## src/rtl/game_countdown_timer.sv

```systemverilog
// Pausable tenths-of-second gameplay countdown driven by the 10 Hz system time count.
// Optional macro WARN_BLINK_EN makes warn toggle on each tick instead of holding high.
module game_countdown_timer #(
  parameter int TIME_W      = 20,
  parameter int MAX_LOAD    = 999,
  parameter int WARN_THRESH = 50
) (
  input  logic              clk,
  input  logic              reset,
  input  logic [TIME_W-1:0] tick_time,
  input  logic [9:0]        load_value,
  input  logic              start,
  input  logic              pause,
  input  logic              stop,
  output logic [9:0]        time_left,
  output logic [3:0]        bcd_tens,
  output logic [3:0]        bcd_ones,
  output logic [3:0]        bcd_tenths,
  output logic              running,
  output logic              expired,
  output logic              warn
);

  localparam logic [1:0] S_IDLE    = 2'd0;
  localparam logic [1:0] S_RUNNING = 2'd1;
  localparam logic [1:0] S_PAUSED  = 2'd2;
  localparam logic [1:0] S_EXPIRED = 2'd3;

  localparam logic [9:0] MAX_L  = 10'(MAX_LOAD);
  localparam logic [9:0] WARN_L = 10'(WARN_THRESH);

  logic [1:0]        state_q, state_d;
  logic [TIME_W-1:0] prev_time_q;
  logic [9:0]        time_left_q, time_left_d;
  logic [3:0]        tens_q, tens_d;
  logic [3:0]        ones_q, ones_d;
  logic [3:0]        tenths_q, tenths_d;
  logic              running_q, running_d;
  logic              expired_q, expired_d;
  logic              warn_q, warn_d;
  logic              tick;
  logic              warn_cond;
  logic [9:0]        load_sat;
  logic [11:0]       load_bcd;

  // Shift-add-3 conversion, only used when loading.
  function automatic logic [11:0] to_bcd(input logic [9:0] bin);
    logic [21:0] s;
    s = {12'd0, bin};
    for (int i = 0; i < 10; i++) begin
      if (s[13:10] >= 4'd5) s[13:10] = s[13:10] + 4'd3;
      if (s[17:14] >= 4'd5) s[17:14] = s[17:14] + 4'd3;
      if (s[21:18] >= 4'd5) s[21:18] = s[21:18] + 4'd3;
      s = s << 1;
    end
    return s[21:10];
  endfunction

  assign tick     = (tick_time == prev_time_q + TIME_W'(1));
  assign load_sat = (load_value > MAX_L) ? MAX_L : load_value;
  assign load_bcd = to_bcd(load_sat);

  always_comb begin
    state_d     = state_q;
    time_left_d = time_left_q;
    tens_d      = tens_q;
    ones_d      = ones_q;
    tenths_d    = tenths_q;
    expired_d   = 1'b0;
    if (stop) begin
      state_d     = S_IDLE;
      time_left_d = 10'd0;
      tens_d      = 4'd0;
      ones_d      = 4'd0;
      tenths_d    = 4'd0;
    end else if (start) begin
      time_left_d = load_sat;
      tens_d      = load_bcd[11:8];
      ones_d      = load_bcd[7:4];
      tenths_d    = load_bcd[3:0];
      if (load_sat == 10'd0) begin
        state_d   = S_EXPIRED;
        expired_d = 1'b1;
      end else begin
        state_d   = S_RUNNING;
      end
    end else if (pause) begin
      if (state_q == S_RUNNING) state_d = S_PAUSED;
      else if (state_q == S_PAUSED) state_d = S_RUNNING;
    end else if (tick && state_q == S_RUNNING) begin
      time_left_d = time_left_q - 10'd1;
      // Borrow cascade: tenths -> ones -> tens.
      if (tenths_q != 4'd0) begin
        tenths_d = tenths_q - 4'd1;
      end else begin
        tenths_d = 4'd9;
        if (ones_q != 4'd0) begin
          ones_d = ones_q - 4'd1;
        end else begin
          ones_d = 4'd9;
          tens_d = tens_q - 4'd1;
        end
      end
      if (time_left_q == 10'd1) begin
        state_d   = S_EXPIRED;
        expired_d = 1'b1;
      end
    end
  end

  assign running_d = (state_d == S_RUNNING);
  assign warn_cond = (state_d == S_RUNNING || state_d == S_PAUSED) &&
                     (time_left_d <= WARN_L) && (time_left_d != 10'd0);

`ifdef WARN_BLINK_EN
  logic warn_cond_q;

  always_comb begin
    warn_d = warn_q;
    if (!warn_cond)
      warn_d = 1'b0;
    else if (!warn_cond_q)
      warn_d = 1'b1;
    else if (tick && state_q == S_RUNNING && !stop && !start && !pause)
      warn_d = ~warn_q;
  end

  always_ff @(posedge clk or negedge reset) begin
    if (!reset) warn_cond_q <= 1'b0;
    else        warn_cond_q <= warn_cond;
  end
`else
  assign warn_d = warn_cond;
`endif

  always_ff @(posedge clk or negedge reset) begin
    if (!reset) begin
      state_q     <= S_IDLE;
      prev_time_q <= '0;
      time_left_q <= 10'd0;
      tens_q      <= 4'd0;
      ones_q      <= 4'd0;
      tenths_q    <= 4'd0;
      running_q   <= 1'b0;
      expired_q   <= 1'b0;
      warn_q      <= 1'b0;
    end else begin
      state_q     <= state_d;
      prev_time_q <= tick_time;
      time_left_q <= time_left_d;
      tens_q      <= tens_d;
      ones_q      <= ones_d;
      tenths_q    <= tenths_d;
      running_q   <= running_d;
      expired_q   <= expired_d;
      warn_q      <= warn_d;
    end
  end

  assign time_left  = time_left_q;
  assign bcd_tens   = tens_q;
  assign bcd_ones   = ones_q;
  assign bcd_tenths = tenths_q;
  assign running    = running_q;
  assign expired    = expired_q;
  assign warn       = warn_q;

endmodule

```

## config.mk

```make
export PLATFORM = ihp-sg13g2
export DESIGN_NAME = game_countdown_timer
export DESIGN_NICKNAME = d
export VERILOG_FILES = /design/src/rtl/game_countdown_timer.sv
export SDC_FILE = /design/constraint.sdc
export NUM_CORES = 1
export LEC_CHECK = 0
export BUFFER_PORTS_ARGS = -buffer_cell sg13g2_buf_2
export CORE_MARGIN = 25
export CORE_UTILIZATION = 35
export CTS_CLUSTER_SIZE = 6
export DETAILED_ROUTE_END_ITERATION = 16
export GPL_ROUTABILITY_DRIVEN = 0
export HOLD_SLACK_MARGIN = 0.06
export SLEW_MARGIN = 20
export SYNTH_ARGS = -nofsm -noshare
export SYNTH_HDL_FRONTEND = slang
export SYNTH_SLANG_ARGS = --single-unit
```

## constraint.sdc

```tcl
create_clock -name clk -period 2.7 [get_ports clk]
set_input_delay 0.135 -clock clk [delete_from_list [all_inputs] [get_ports clk]]
set_output_delay 0.135 -clock clk [all_outputs]
set_load 0.01 [all_outputs]
```

## ihp-sg13g2_excerpts/config.mk

```make
# From ihp-sg13g2/config.mk (excerpt)
# The design's config.mk overrides what is set with ?=.
export DONT_USE_CELLS += \
sg13g2_lgcp_1 \
sg13g2_sighold \
sg13g2_slgcp_1 \
sg13g2_dfrbp_2
export IO_PLACER_V ?= Metal2
export IO_PLACER_H ?= Metal3
export CORE_MARGIN ?= 17.5
export PLACE_DENSITY ?= 0.65
export MIN_ROUTING_LAYER    ?= Metal2
export MAX_ROUTING_LAYER    ?= Metal5
```

## ihp-sg13g2_excerpts/tech.lef

```lef
# From ihp-sg13g2/lef/sg13g2_tech.lef (excerpt)
LAYER Metal2
  TYPE ROUTING ;
  DIRECTION VERTICAL ;
  PITCH 0.48 ;
  WIDTH 0.20 ;
END Metal2
LAYER Metal3
  TYPE ROUTING ;
  DIRECTION HORIZONTAL ;
  PITCH 0.42 ;
  WIDTH 0.20 ;
END Metal3
LAYER Metal4
  TYPE ROUTING ;
  DIRECTION VERTICAL ;
  PITCH 0.48 ;
  WIDTH 0.20 ;
END Metal4
LAYER Metal5
  TYPE ROUTING ;
  DIRECTION HORIZONTAL ;
  PITCH 0.42 ;
  WIDTH 0.20 ;
END Metal5
# From ihp-sg13g2/lef/sg13g2_stdcell.lef (excerpt)
SITE CoreSite
  CLASS CORE ;
  SIZE 0.48 BY 3.78 ;
END CoreSite
```

## ihp-sg13g2_excerpts/setRC.tcl

```tcl
# From ihp-sg13g2/setRC.tcl (excerpt)
# Resistance in kohm and capacitance in pF, per um of wire. Final timing uses extracted values instead.
set_layer_rc -layer Metal2 -resistance 2.53519E-03 -capacitance 1.69121E-04
set_layer_rc -layer Metal3 -resistance 1.54329E-03 -capacitance 1.82832E-04
set_layer_rc -layer Metal4 -resistance 6.31424E-04 -capacitance 1.66454E-04
set_layer_rc -layer Metal5 -resistance 6.84051E-04 -capacitance 8.57431E-05
set_wire_rc -signal -resistance 2.07259E-03 -capacitance 1.73072E-04
set_wire_rc -clock -resistance 2.48603E-03 -capacitance 1.44812E-04
```

## ihp-sg13g2_excerpts/cells.lib

```liberty
/* Parts of the Liberty data used for synthesis and timing (excerpt, values as in the source).
   Cells: for some kinds of gate, the type with the most instances after synthesis of run 1. Some
   cells of the worst setup path after synthesis of run 1 are included. Some of that path's arcs
   have their delay table, in full. Where several tables fit an arc's edges, the slowest sets its
   delay; tables that set no delay on this path are left out. Other cells, attributes and tables are
   omitted. */
/* ihp-sg13g2/lib/sg13g2_stdcell_typ_1p20V_25C.lib */
library (sg13g2_stdcell_typ_1p20V_25C) {
  delay_model : table_lookup;
  capacitive_load_unit (1,pf);
  leakage_power_unit : "1pW";
  time_unit : "1ns";
  voltage_unit : "1V";
  nom_temperature : 25;
  nom_voltage : 1.2;
  operating_conditions (sg13g2_stdcell_typ_1p20V_25C) {
    process : 1;
    temperature : 25;
    voltage : 1.2;
  }
  lu_table_template (TIMING_DELAY_7x7ds1) {
    variable_1 : input_net_transition;
    variable_2 : total_output_net_capacitance;
  }
  cell (sg13g2_dfrbpq_1) {
    area : 48.9888;
    cell_leakage_power : 510.516;
    pin (Q) {
      direction : "output";
      function : "IQ";
      max_capacitance : 0.3;
    }
    pin (CLK) {
      direction : "input";
      capacitance : 0.00276968;
    }
    pin (D) {
      direction : "input";
      capacitance : 0.00141962;
    }
    pin (RESET_B) {
      direction : "input";
      capacitance : 0.00508666;
    }
    ff (IQ,IQN) {
      clear : "RESET_B'";
      clocked_on : "CLK";
      next_state : "D";
    }
  }
  cell (sg13g2_mux2_1) {
    area : 18.144;
    pin (X) {
      direction : "output";
      function : "(!S*A0)+(S*A1)";
      max_capacitance : 0.3;
      timing () {
        related_pin : "S";
        timing_sense : positive_unate;
        timing_type : combinational;
        when : "(!A0 * A1)";
        cell_fall (TIMING_DELAY_7x7ds1) {
          index_1 ("0.0186, 0.0966, 0.174, 0.3294, 0.6408, 1.263, 2.5074");
          index_2 ("0.001, 0.0234, 0.039, 0.0648, 0.108, 0.18, 0.3");
          values ( \
            "0.108231, 0.174103, 0.210186, 0.268315, 0.364718, 0.52482, 0.791297", \
            "0.13872, 0.20482, 0.241274, 0.299409, 0.395742, 0.555853, 0.822246", \
            "0.160688, 0.228133, 0.264794, 0.323126, 0.419581, 0.579726, 0.846489", \
            "0.194421, 0.265247, 0.302119, 0.360774, 0.4575, 0.617735, 0.884337", \
            "0.242293, 0.319649, 0.357619, 0.416473, 0.513441, 0.673999, 0.940927", \
            "0.305747, 0.394415, 0.434667, 0.494957, 0.591891, 0.752426, 1.01931", \
            "0.392534, 0.498699, 0.543199, 0.606752, 0.705641, 0.86717, 1.13446" \
          );
        }
      }
      timing () {
        related_pin : "S";
        timing_sense : negative_unate;
        timing_type : combinational;
        when : "(A0 * !A1)";
        cell_fall (TIMING_DELAY_7x7ds1) {
          index_1 ("0.0186, 0.0966, 0.174, 0.3294, 0.6408, 1.263, 2.5074");
          index_2 ("0.001, 0.0234, 0.039, 0.0648, 0.108, 0.18, 0.3");
          values ( \
            "0.138607, 0.204684, 0.240811, 0.299048, 0.395457, 0.555442, 0.821987", \
            "0.171992, 0.237997, 0.274246, 0.332492, 0.428918, 0.58914, 0.855724", \
            "0.193266, 0.259153, 0.295551, 0.353757, 0.450214, 0.610351, 0.876965", \
            "0.223782, 0.289763, 0.326061, 0.384371, 0.480781, 0.640974, 0.90745", \
            "0.268417, 0.334422, 0.370815, 0.429111, 0.525507, 0.685743, 0.952196", \
            "0.330238, 0.396961, 0.433315, 0.491585, 0.588106, 0.748273, 1.01484", \
            "0.412935, 0.481315, 0.517845, 0.576458, 0.672935, 0.833431, 1.0999" \
          );
        }
      }
    }
    pin (A0) {
      direction : "input";
      capacitance : 0.00278055;
    }
    pin (A1) {
      direction : "input";
      capacitance : 0.00288461;
    }
    pin (S) {
      direction : "input";
      capacitance : 0.00505031;
    }
  }
  cell (sg13g2_nand2_1) {
    area : 7.2576;
    cell_leakage_power : 81.2456;
    pin (Y) {
      direction : "output";
      function : "!(A*B)";
      max_capacitance : 0.3;
    }
    pin (A) {
      direction : "input";
      capacitance : 0.00288593;
    }
    pin (B) {
      direction : "input";
      capacitance : 0.00297812;
    }
  }
  cell (sg13g2_nor2_1) {
    area : 7.2576;
    cell_leakage_power : 82.9235;
    pin (Y) {
      direction : "output";
      function : "!(A+B)";
      max_capacitance : 0.3;
    }
    pin (A) {
      direction : "input";
      capacitance : 0.00304068;
    }
    pin (B) {
      direction : "input";
      capacitance : 0.00291906;
    }
  }
  cell (sg13g2_o21ai_1) {
    area : 9.072;
    cell_leakage_power : 126.64;
    pin (Y) {
      direction : "output";
      function : "!((A1+A2)*B1)";
      max_capacitance : 0.3;
    }
    pin (A1) {
      direction : "input";
      capacitance : 0.00337155;
    }
    pin (A2) {
      direction : "input";
      capacitance : 0.0033406;
    }
    pin (B1) {
      direction : "input";
      capacitance : 0.00320963;
    }
  }
  cell (sg13g2_or4_1) {
    area : 14.5152;
    pin (X) {
      direction : "output";
      function : "(A+B+C+D)";
      max_capacitance : 0.3;
      timing () {
        related_pin : "A";
        timing_sense : positive_unate;
        timing_type : combinational;
        cell_fall (TIMING_DELAY_7x7ds1) {
          index_1 ("0.0186, 0.0966, 0.174, 0.3294, 0.6408, 1.263, 2.5074");
          index_2 ("0.001, 0.0234, 0.039, 0.0648, 0.108, 0.18, 0.3");
          values ( \
            "0.186325, 0.273292, 0.314355, 0.376627, 0.47518, 0.635858, 0.90263", \
            "0.21251, 0.299456, 0.341238, 0.403, 0.501472, 0.662333, 0.928837", \
            "0.231399, 0.318971, 0.360401, 0.422785, 0.520952, 0.681753, 0.948369", \
            "0.259576, 0.349301, 0.391453, 0.454151, 0.552887, 0.713769, 0.980452", \
            "0.297874, 0.392412, 0.436033, 0.500334, 0.599201, 0.760749, 1.0277", \
            "0.342544, 0.448359, 0.494647, 0.560988, 0.661532, 0.823234, 1.09098", \
            "0.390952, 0.517973, 0.570618, 0.642783, 0.748923, 0.912335, 1.18113" \
          );
        }
      }
    }
    pin (A) {
      direction : "input";
      capacitance : 0.00258785;
    }
    pin (B) {
      direction : "input";
      capacitance : 0.00249715;
    }
    pin (C) {
      direction : "input";
      capacitance : 0.00246439;
    }
    pin (D) {
      direction : "input";
      capacitance : 0.00238229;
    }
  }
}
```

Cells and area after synthesis of run 1, for the excerpt's cell types
instances and area
  cell type         number  total area (sq um)
  nor2_1            64      464.5
  dfrbpq_1          47      2302.5
  o21ai_1           46      417.3
  nand2_1           41      297.6
  mux2_1            16      290.3
  or4_1             4       58.1
  other types (30)  387     4040.2
  total             605     7870.4

Slew, load and delay along the worst setup path after synthesis of run 1
OpenSTA, ideal clock, no wires.

start of the path
  path kind = reg-to-reg
  clock arrival at the launching flip-flop = 0.0000 ns

arc by arc
  cell type  pins      transitions   input slew (ns)  load capacitance (pF)  cell delay (ns)
  dfrbpq_1   CLK -> Q  rise -> rise  0.0000           0.0087                 0.1698
  buf_8      A -> X    rise -> rise  0.0467           0.0233                 0.0783
  nand4_1    C -> Y    rise -> fall  0.0264           0.0172                 0.2112
  nor3_2     B -> Y    fall -> rise  0.2226           0.0141                 0.1756
  nand2_2    B -> Y    rise -> fall  0.1436           0.0050                 0.0763
  mux2_1     S -> X    fall -> fall  0.0490           0.0058                 0.1343
  nor4_2     A -> Y    fall -> rise  0.0434           0.0221                 0.2458
  and4_1     C -> X    rise -> rise  0.2461           0.0087                 0.2310
  buf_8      A -> X    rise -> rise  0.0635           0.0302                 0.0892
  mux2_1     S -> X    rise -> fall  0.0304           0.0022                 0.1472
  nand3b_1   A_N -> Y  fall -> fall  0.0333           0.0079                 0.1247
  or4_1      A -> X    fall -> fall  0.0936           0.0024                 0.2171
  and4_1     D -> X    fall -> fall  0.0404           0.0014                 0.0878

at the end point
  arrival time = 1.9882 ns
  data required time = 2.5822 ns
  slack = 0.5940 ns

==> flow_summary.toml, run 1 <==
[cells_and_area]
final_common_cell = "nor2_1"
fin_area_um2 = 8750
syn_to_final_growth_pct = 11.1
drive_above_1_share = 0.109
num_antenna_cells = 0
layout_common_cells = "64 x nor2_1, 59 x buf_2, 47 x dfrbpq_1"
nets = 722

[timing]
tightest_slew_ps = 526
max_freq_mhz = 423
setup_slack_ps = 338
grt_setup_unrepaired = "no"
slew_headroom = 0.790
maxSlewViolCount = 0
tns_ps = 0
drv_fanout = 0
min_period_over_period = 0.875
setup_viol = 0
fin_worst_skew_ps = 4.37
final-hold-violation-count = 0
fin_crit_ps = 2360

[clock_tree]
hold_buffers = 12
ctsRootBufferMaster = "buf_8"
cts_sinks = 47
clkLatencyLatePin_ps = 180
clkTransAtPathRegs_ps = 30
h-tree-depth = 3
cts_resized = 0
cts_buffer_depth = 2
postCtsSetupRepairBufs = 0
cts_buffers = 9
cts_tree = "done"

[worst_hold_path]
hold_path_class = "in -> reg"

[yosys]
ys_ff_latch = 47
synth_area_um2 = 7870
ys_top_cells_by_area = "dfrbpq_1 29%, nor2_1 5.9%, o21ai_1 5.3%, a21oi_1 4.4%, nand2_1 3.8%"
avgSynthCellArea_um2 = 13.0
synth_fp_nets = 640
ys_seq_area_frac = 0.293
ys_types = 36
synth_area_leader_cell = "dfrbpq_1"
syn-instance-count = 605
synth_top_area_share = 0.293
ys.flop_type = "dfrbpq_1"
ys_warn_count = 1

[die]
coreArea_um2 = 22000
io_pins = 60
nWellTaps = 0
rows = 39
dieWidth_um = 200
start_util = 0.358
die_h_um = 200
dieArea_um2 = 40000

[route]
vias_per_cell = 6.86
num_vias = 4709
drc = 0
drt-pass1-iter-count = 5
detail_route.wl_per_cell_um = 26.9
wirelength_um = 18500
ant_nets = 0
drt_iter0_markers = 288

[grt]
grt_pass1_vias = 4517
track_usage = 0.0612
overflow = 0
grt_pass1_wl_um = 28700
antenna_found_initial = 0
grt_max_degree = 9

[place]
dp_slack_ps = 369
place_area_um2 = 8320
detailed_place_hpwl_um = 15000
port_buffers = 59

[critical_path]
worstPathMaxFanout = 8
start_kind = "flip-flop"
crit_required_ps = 2760
cp.arrival_ps = 2420
path_class = "reg -> reg"
crit_path_end_kind = "flip-flop"

[power_and_ir_drop]
power_density_nw_per_um2 = 215
power_w = 0.00188
total_leakage_power_nw = 866
ir_drop_uv = 3140

[outcome]
status = "finished, final reports clean"

[flow_run]
drv_cap = 0
worst paths after layout:
kind,start,to,slack (ps),cells after the start
max in group asynchronous,reset,prev_time_q[15],1980,3
min in group asynchronous,reset,prev_time_q[0],170,1
hold / removal,tick_time[13],prev_time_q[13],70,1
setup reg to reg,prev_time_q[4],warn,340,11
setup / recovery,prev_time_q[4],warn,340,11
hold reg to reg,bcd_tens[2],bcd_tens[2],310,2
worst max-delay path: stages (launching register included):
cell and delay [ps]:
dfrbpq_1 240, nand4_1 350, nor3_2 220, nand2_2 90
mux2_1 140, nor4_2 170, buf_1 170, and2_1 220
mux2_1 210, or3_1 150, nor4_1 120, and4_1 180
stage by stage:
stage | util | hold slack (ps) | std cells
floorplan | - | 167 | 605
global placement | 0.378 | 237 | 663
detailed placement | 0.378 | 239 | 663
CTS | 0.397 | 62.6 | 685
global route | 0.397 | 61.4 | 686
finish | 0.397 | 74.1 | 686
cells in the mapped netlist (2+ instances only):
cell / instances
a21oi_1: 38
mux4_1: 3
a21o_1: 19
nand2_1: 41
buf_4: 3
nor2_1: 64
or3_1: 8
a22oi_1: 13
nor4_2: 2
dfrbpq_1: 47
and2_1: 21
or2_1: 8
mux2_1: 16
xor2_1: 9
inv_1: 29
buf_1: 32
nand4_1: 14
nand3_1: 27
xnor2_1: 15
nand2b_1: 21
buf_8: 3
nor4_1: 11
buf_2: 6
or4_1: 4
o21ai_1: 46
nor3_1: 28
and3_1: 8
a221oi_1: 16
and4_1: 10
nand3b_1: 8
nor2b_1: 30
metal layers:
layer   up-vias  global-route usage  wire, µm
Metal5        -                   0         2
Metal4        2             0.00146       883
Metal3      184              0.0934      7930
Metal2     2182               0.157      9640
Metal1     2341                   -         -
layout make-up:
class	count	area (µm²)
fillers	1415	13300
multi-input cells	485	5010
flip-flops and latches	47	2300
repair buffers	115	1060
clock buffers	9	212
inverters	29	158
clock inverters	1	5.44
state kept, by name, indices dropped and copies added, names as in the netlist:
register and cells:
time_left 10, state_q 2, expired 1, bcd_ones 4
prev_time_q 20, bcd_tens 4, warn 1, running 1
bcd_tenths 4
power by group:
part | total, W | switching (W) | internal [W]
combinational | 0.000440 | 0.000249 | 0.000191
clock | 0.000423 | 0.000177 | 0.000246
sequential | 0.00102 | 0.0000327 | 0.000987
kinds of logic after synthesis:
logic type / synth area share
xor gates and xnor gates: 0.0443
AOI/OAI and AO/OA: 0.177
muxes: 0.0514
DFF: 0.293
buffers and inverters: 0.0710
and+or+nand+nor: 0.364
Note: power is estimated with default switching activity, not from simulation.
==> run 2: changes to the inputs <==
--- a/config.mk
+++ b/config.mk
@@ -5,6 +5,7 @@
 export SDC_FILE = /design/constraint.sdc
 export NUM_CORES = 1
 export LEC_CHECK = 0
+export ABC_AREA = 1
 export BUFFER_PORTS_ARGS = -buffer_cell sg13g2_buf_2
 export CORE_MARGIN = 25
 export CORE_UTILIZATION = 35
@@ -12,6 +13,7 @@
 export DETAILED_ROUTE_END_ITERATION = 16
 export GPL_ROUTABILITY_DRIVEN = 0
 export HOLD_SLACK_MARGIN = 0.06
+export SETUP_SLACK_MARGIN = 0.2
 export SLEW_MARGIN = 20
 export SYNTH_ARGS = -nofsm -noshare
 export SYNTH_HDL_FRONTEND = slang
==> flow_summary.toml, run 2 <==
[yosys]
synth_top_area_share = 0.361
ys_top_cells_by_area = "dfrbpq_1 36%, nand2_1 12%, nand3_1 7.4%, xnor2_1 7.3%, nor2_1 5.8%"
ys.flop_type = "dfrbpq_1"
avgSynthCellArea_um2 = 12.5
syn-instance-count = 509
synth_area_um2 = 6380
ys_ff_latch = 47
synth_area_leader_cell = "dfrbpq_1"
ys_top_cells_by_count = "108 x nand2_1, 61 x inv_1, 52 x nand3_1"
ys_warn_count = 1
synth_fp_nets = 544
synth.most_common_cell = "nand2_1"
ys_types = 32
ys_seq_area_frac = 0.361

[place]
detailed_place_hpwl_um = 10600
port_buffers = 59
dp_slack_ps = -63.9

[timing]
fin_crit_ps = 2680
tightest_slew_ps = 260
grt_setup_unrepaired = "yes"
max_freq_mhz = 373
final-hold-violation-count = 0
tns_ps = 0
setup_viol = 0
fin_worst_skew_ps = 3.54
min_period_over_period = 0.993
slew_headroom = 0.896
drv_fanout = 0
maxSlewViolCount = 0
setup_slack_ps = 17.9

[route]
detail_route.wl_per_cell_um = 20.9
ant_nets = 0
wl_metal3_um = 5700
wirelength_um = 14000
drt_iter0_markers = 177
vias_per_cell = 5.50
drc = 0
route.metal4.wl_um = 418
drt-pass1-iter-count = 4
wl_metal2_um = 7850
num_vias = 3682

[cells_and_area]
top_register = "prev_time_q"
largest_reg_flops = 20
ff_latch_area_um2 = 2300
nets = 705
layout_common_cells = "89 x nand2_1, 69 x buf_2, 69 x buf_1"
final_common_cell = "nand2_1"
fill_cells = 1130
drive_above_1_share = 0.233
syn_to_final_growth_pct = 26.1
multi_input_area_um2 = 3800
num_antenna_cells = 0

[grt]
grt_max_degree = 9
antenna_found_initial = 0
track_usage = 0.0531
overflow = 0
grt_pass1_wl_um = 21200
grt_pass1_vias = 3516

[die]
dieArea_um2 = 34200
rows = 35
die_h_um = 185
coreArea_um2 = 17800
dieWidth_um = 185
io_pins = 60
nWellTaps = 0
start_util = 0.359

[critical_path]
start_kind = "flip-flop"
startpoint = "prev_time_q[2]"
cp.arrival_ps = 2800
path_class = "reg -> reg"
worstPathMaxFanout = 3
crit_required_ps = 2820
crit_path_end_kind = "flip-flop"
r2r-start = "prev_time_q[2]"

[clock_tree]
clkTransAtPathRegs_ps = 50
cts_tree = "done"
cts_buffers = 9
clkLatencyLatePin_ps = 230
cts_sinks = 47
h-tree-depth = 3
cts_buffer_depth = 2
ctsRootBufferMaster = "buf_4"

[worst_hold_path]
hold_start = "stop"
hold_path_class = "in -> reg"

[power_and_ir_drop]
power.switching_w = 0.000519
power_density_nw_per_um2 = 236
ir_drop_uv = 6110
seqPwrFrac = 0.555
clkPwrFrac = 0.147
total_leakage_power_nw = 646
power_w = 0.00190
intPower_w = 0.00138
p_comb_frac = 0.298
switching_share = 0.273

[flow_run]
drv_cap = 0

[outcome]
status = "finished, final reports clean"
-- run 2: stage by stage --
step | util | cells | area (µm²) | hold slack (ps)
floorplan | - | 509 | 6380 | 167
global placement | 0.391 | 578 | 6950 | 235
detailed placement | 0.391 | 578 | 6950 | 238
CTS | 0.428 | 630 | 7610 | 105
global route | 0.452 | 669 | 8040 | 120
finish | 0.452 | 669 | 8040 | 115
-- run 2: cell type report --
| cell class | instances | area share |
|---|---|---|
| repair buffers | 159 | 0.182 |
| inverters | 61 | 0.0420 |
| flip-flops and latches | 47 | 0.286 |
| clock buffers | 9 | 0.0162 |
| clock inverters | 1 | 0.000677 |
| multi-input cells | 392 | 0.472 |
-- run 2: layer usage --
metal | global-route usage | share of wire | vias to the layer above
Metal2 | 0.136 | 0.56 | 1598
Metal5 | 0 | 0 | -
Metal1 | - | - | 1997
Metal4 | 0 | 0.030 | 0
Metal3 | 0.0827 | 0.41 | 87
-- run 2: final timing paths --
check                                  end  slack (ps)  cells past startpoint
min in group asynchronous  prev_time_q[13]         140                      1
min                           time_left[8]         110                      2
max                                   warn          20                     26
max in group asynchronous   prev_time_q[5]        2020                      3
max reg2reg                           warn          20                     26
min reg2reg                  bcd_tenths[2]         320                      2
-- run 2: repair_timing --
action                                  CTS  global route
endpoints found under the setup margin   10            23
hold buffers                             20             0
pin swaps                                 8            38
hold endpoints to repair                 20             0
setup buffers                            22            39
gates resized for setup                   6            44
-- run 2: critical path, stage by stage, from the launching register on --
cell	delay, ps
dfrbpq_2	200
nand3_1	120
nor2_2	80
nand3_1	120
buf_1	90
buf_1	60
buf_2	70
buf_2	80
xnor2_1	110
xnor2_1	130
nor3_2	80
nand3_1	110
nor3_2	110
nand3_1	100
nor2b_1	80
nand2_2	60
nor2b_2	60
nand3_1	90
buf_4	100
nor4_2	160
buf_1	110
xnor2_1	70
nand2_2	50
nand3_1	90
nand2b_1	110
nand2_2	40
nor2b_2	90
-- run 2: logic make-up after synthesis --
kind of cell / count (synthesis) / synth area share
AO/OA/AOI/OAI: 58 / 0.0859
XOR/XNOR: 39 / 0.0888
buffers and inverters: 70 / 0.0674
flip-flops: 47 / 0.361
multiplexers: 1 / 0.00285
AND/OR/NAND/NOR: 294 / 0.394
-- run 2: power groups by stage --
stage          Clock [W]  Combinational [W]  Sequential, W
5_1_grt         0.000311           0.000637        0.00106
6_report        0.000279           0.000567        0.00106
3_5_place_dp           0           0.000496        0.00107
2_1_floorplan          0           0.000342        0.00107
4_1_cts         0.000285           0.000519        0.00105
3_3_place_gp           0           0.000484        0.00106
==> run 3: changes to the inputs <==
--- a/config.mk
+++ b/config.mk
@@ -8,11 +8,12 @@
 export ABC_AREA = 1
 export BUFFER_PORTS_ARGS = -buffer_cell sg13g2_buf_2
 export CORE_MARGIN = 25
-export CORE_UTILIZATION = 35
+export CORE_UTILIZATION = 58
 export CTS_CLUSTER_SIZE = 6
 export DETAILED_ROUTE_END_ITERATION = 16
 export GPL_ROUTABILITY_DRIVEN = 0
 export HOLD_SLACK_MARGIN = 0.06
+export PLACE_DENSITY = 0.82
 export SETUP_SLACK_MARGIN = 0.2
 export SLEW_MARGIN = 20
 export SYNTH_ARGS = -nofsm -noshare
==> flow_summary.toml, run 3 (synthesized netlist as in run 2, its figures left out) <==
[cells_and_area]
layout_common_cells = "89 x nand2_1, 76 x buf_1, 64 x buf_2"
fill_cells = 487
multi_input_area_um2 = 3810
syn_to_final_growth_pct = 28.4
final_util = 0.770
nets = 713
ff_latch_area_um2 = 2300
drive_above_1_share = 0.238
top_register = "prev_time_q"
num_antenna_cells = 0
largest_reg_flops = 20
final_common_cell = "nand2_1"

[die]
coreArea_um2 = 10600
io_pins = 60
nWellTaps = 0
dieArea_um2 = 24000
start_util = 0.600
rows = 27
die_h_um = 155
dieWidth_um = 155

[timing]
grt_setup_unrepaired = "yes"
drv_fanout = 0
max_freq_mhz = 368
fin_worst_skew_ps = 5.74
min_period_over_period = 1.01
tightest_slew_ps = 258
setup_viol = 2
fin_crit_ps = 2710
final-hold-violation-count = 0
slew_headroom = 0.897
setup_slack_ps = -14.0
tns_ps = -22.3
maxSlewViolCount = 0

[grt]
grt_max_degree = 9
track_usage = 0.0779
antenna_found_initial = 0
grt_pass1_wl_um = 21800
grt_pass1_vias = 3537
overflow = 0

[clock_tree]
h-tree-depth = 3
clkLatencyLatePin_ps = 230
clkTransAtPathRegs_ps = 50
ctsRootBufferMaster = "buf_4"
cts_tree = "done"
cts_sinks = 47
cts_buffers = 9
cts_buffer_depth = 2

[place]
detailed_place_hpwl_um = 10300
port_buffers = 59

[power_and_ir_drop]
power_density_nw_per_um2 = 234
switching_share = 0.277
ir_drop_uv = 2680
power.switching_w = 0.000529
total_leakage_power_nw = 205
seqPwrFrac = 0.552
p_comb_frac = 0.303
clkPwrFrac = 0.145
power_w = 0.00191
intPower_w = 0.00138

[critical_path]
crit_path_end_kind = "flip-flop"
worstPathMaxFanout = 3
crit_required_ps = 2820
r2r-start = "prev_time_q[1]"
startpoint = "prev_time_q[1]"
path_class = "reg -> reg"
start_kind = "flip-flop"
cp.arrival_ps = 2830

[route]
ant_nets = 0
route.metal4.wl_um = 891
wl_metal2_um = 8620
detail_route.wl_per_cell_um = 22.2
drt-pass1-iter-count = 5
num_vias = 3981
drt_iter0_markers = 356
wl_metal3_um = 5490
drc = 0
vias_per_cell = 5.88
wirelength_um = 15000

[flow_run]
drv_cap = 0

[outcome]
violations = "negative setup slack"
status = "finished, violations left"

[worst_hold_path]
hold_start = "stop"
hold_path_class = "in -> reg"
run 3: metrics by stage:
step / std cells / setup WS, ps / area [µm²] / hold WS [ps]
after global routing: 677 / -360 / 8190 / 95.3
after CTS: 637 / 119 / 7680 / 94.1
after floorplan: 509 / 271 / 6380 / 167
final: 677 / -14.0 / 8190 / 110
after global placement: 574 / -34.5 / 6920 / 233
after detailed placement: 574 / -153 / 6920 / 233
run 3: layout make-up:
class                   instances  share of cell area
clock buffers                   9              0.0160
flip-flops and latches         47               0.281
inverters                      61              0.0417
clock inverters                 1            0.000665
repair buffers                167               0.195
multi-input cells             392               0.465
run 3: timing repair:
item,4_1_cts,5_1_grt
hold buffers,20,0
resized for setup,8,52
pin swaps,18,54
endpoints found under the hold margin,20,0
setup buffers,33,40
gates cloned,0,0
setup endpoints to repair,12,24
run 3: critical path: stages (launching register included):
cell      delay (ps)
dfrbpq_2         200
nand3_1          130
nor2_2            80
nand3_1          110
nor2_2           100
nand2_2           70
nor2b_2           70
nand3_1          140
nor2b_2           90
nand2_2           80
nor2b_2           60
buf_2             90
xnor2_1          160
xor2_1           170
nand2_2           80
nor2_2            50
nand3_1           90
nor3_2           110
nand2_2           80
buf_1             90
o21ai_1           90
nand3_1           90
o21ai_1           70
nand3_1          100
nor2_1            80
nand2_1           70
nor2b_2           50
run 3: routing by layer:
metal | up-vias | share of wire | global-route usage
Metal2 | 1800 | 0.57 | 0.219
Metal1 | 2009 | - | -
Metal4 | 2 | 0.059 | 0.000572
Metal5 | - | 0.00013 | 0
Metal3 | 170 | 0.37 | 0.105
run 3: path summary, 6_finish.rpt:
path | slack, ps | cells past startpoint | endpoint
max in group asynchronous | 1800 | 4 | time_left[4]
max | -10 | 26 | warn
max reg2reg | -10 | 26 | warn
min reg2reg | 320 | 2 | bcd_tenths[2]
min | 110 | 2 | time_left[5]
min in group asynchronous | 130 | 1 | prev_time_q[5]
run 3: power groups by stage:
stage	combinational [W]	clock, W	sequential (W)
after floorplan	0.000342	0	0.00107
after global placement	0.000478	0	0.00106
after detailed placement	0.000496	0	0.00107
after CTS	0.000520	0.000277	0.00105
after global routing	0.000645	0.000309	0.00106
final	0.000580	0.000276	0.00106
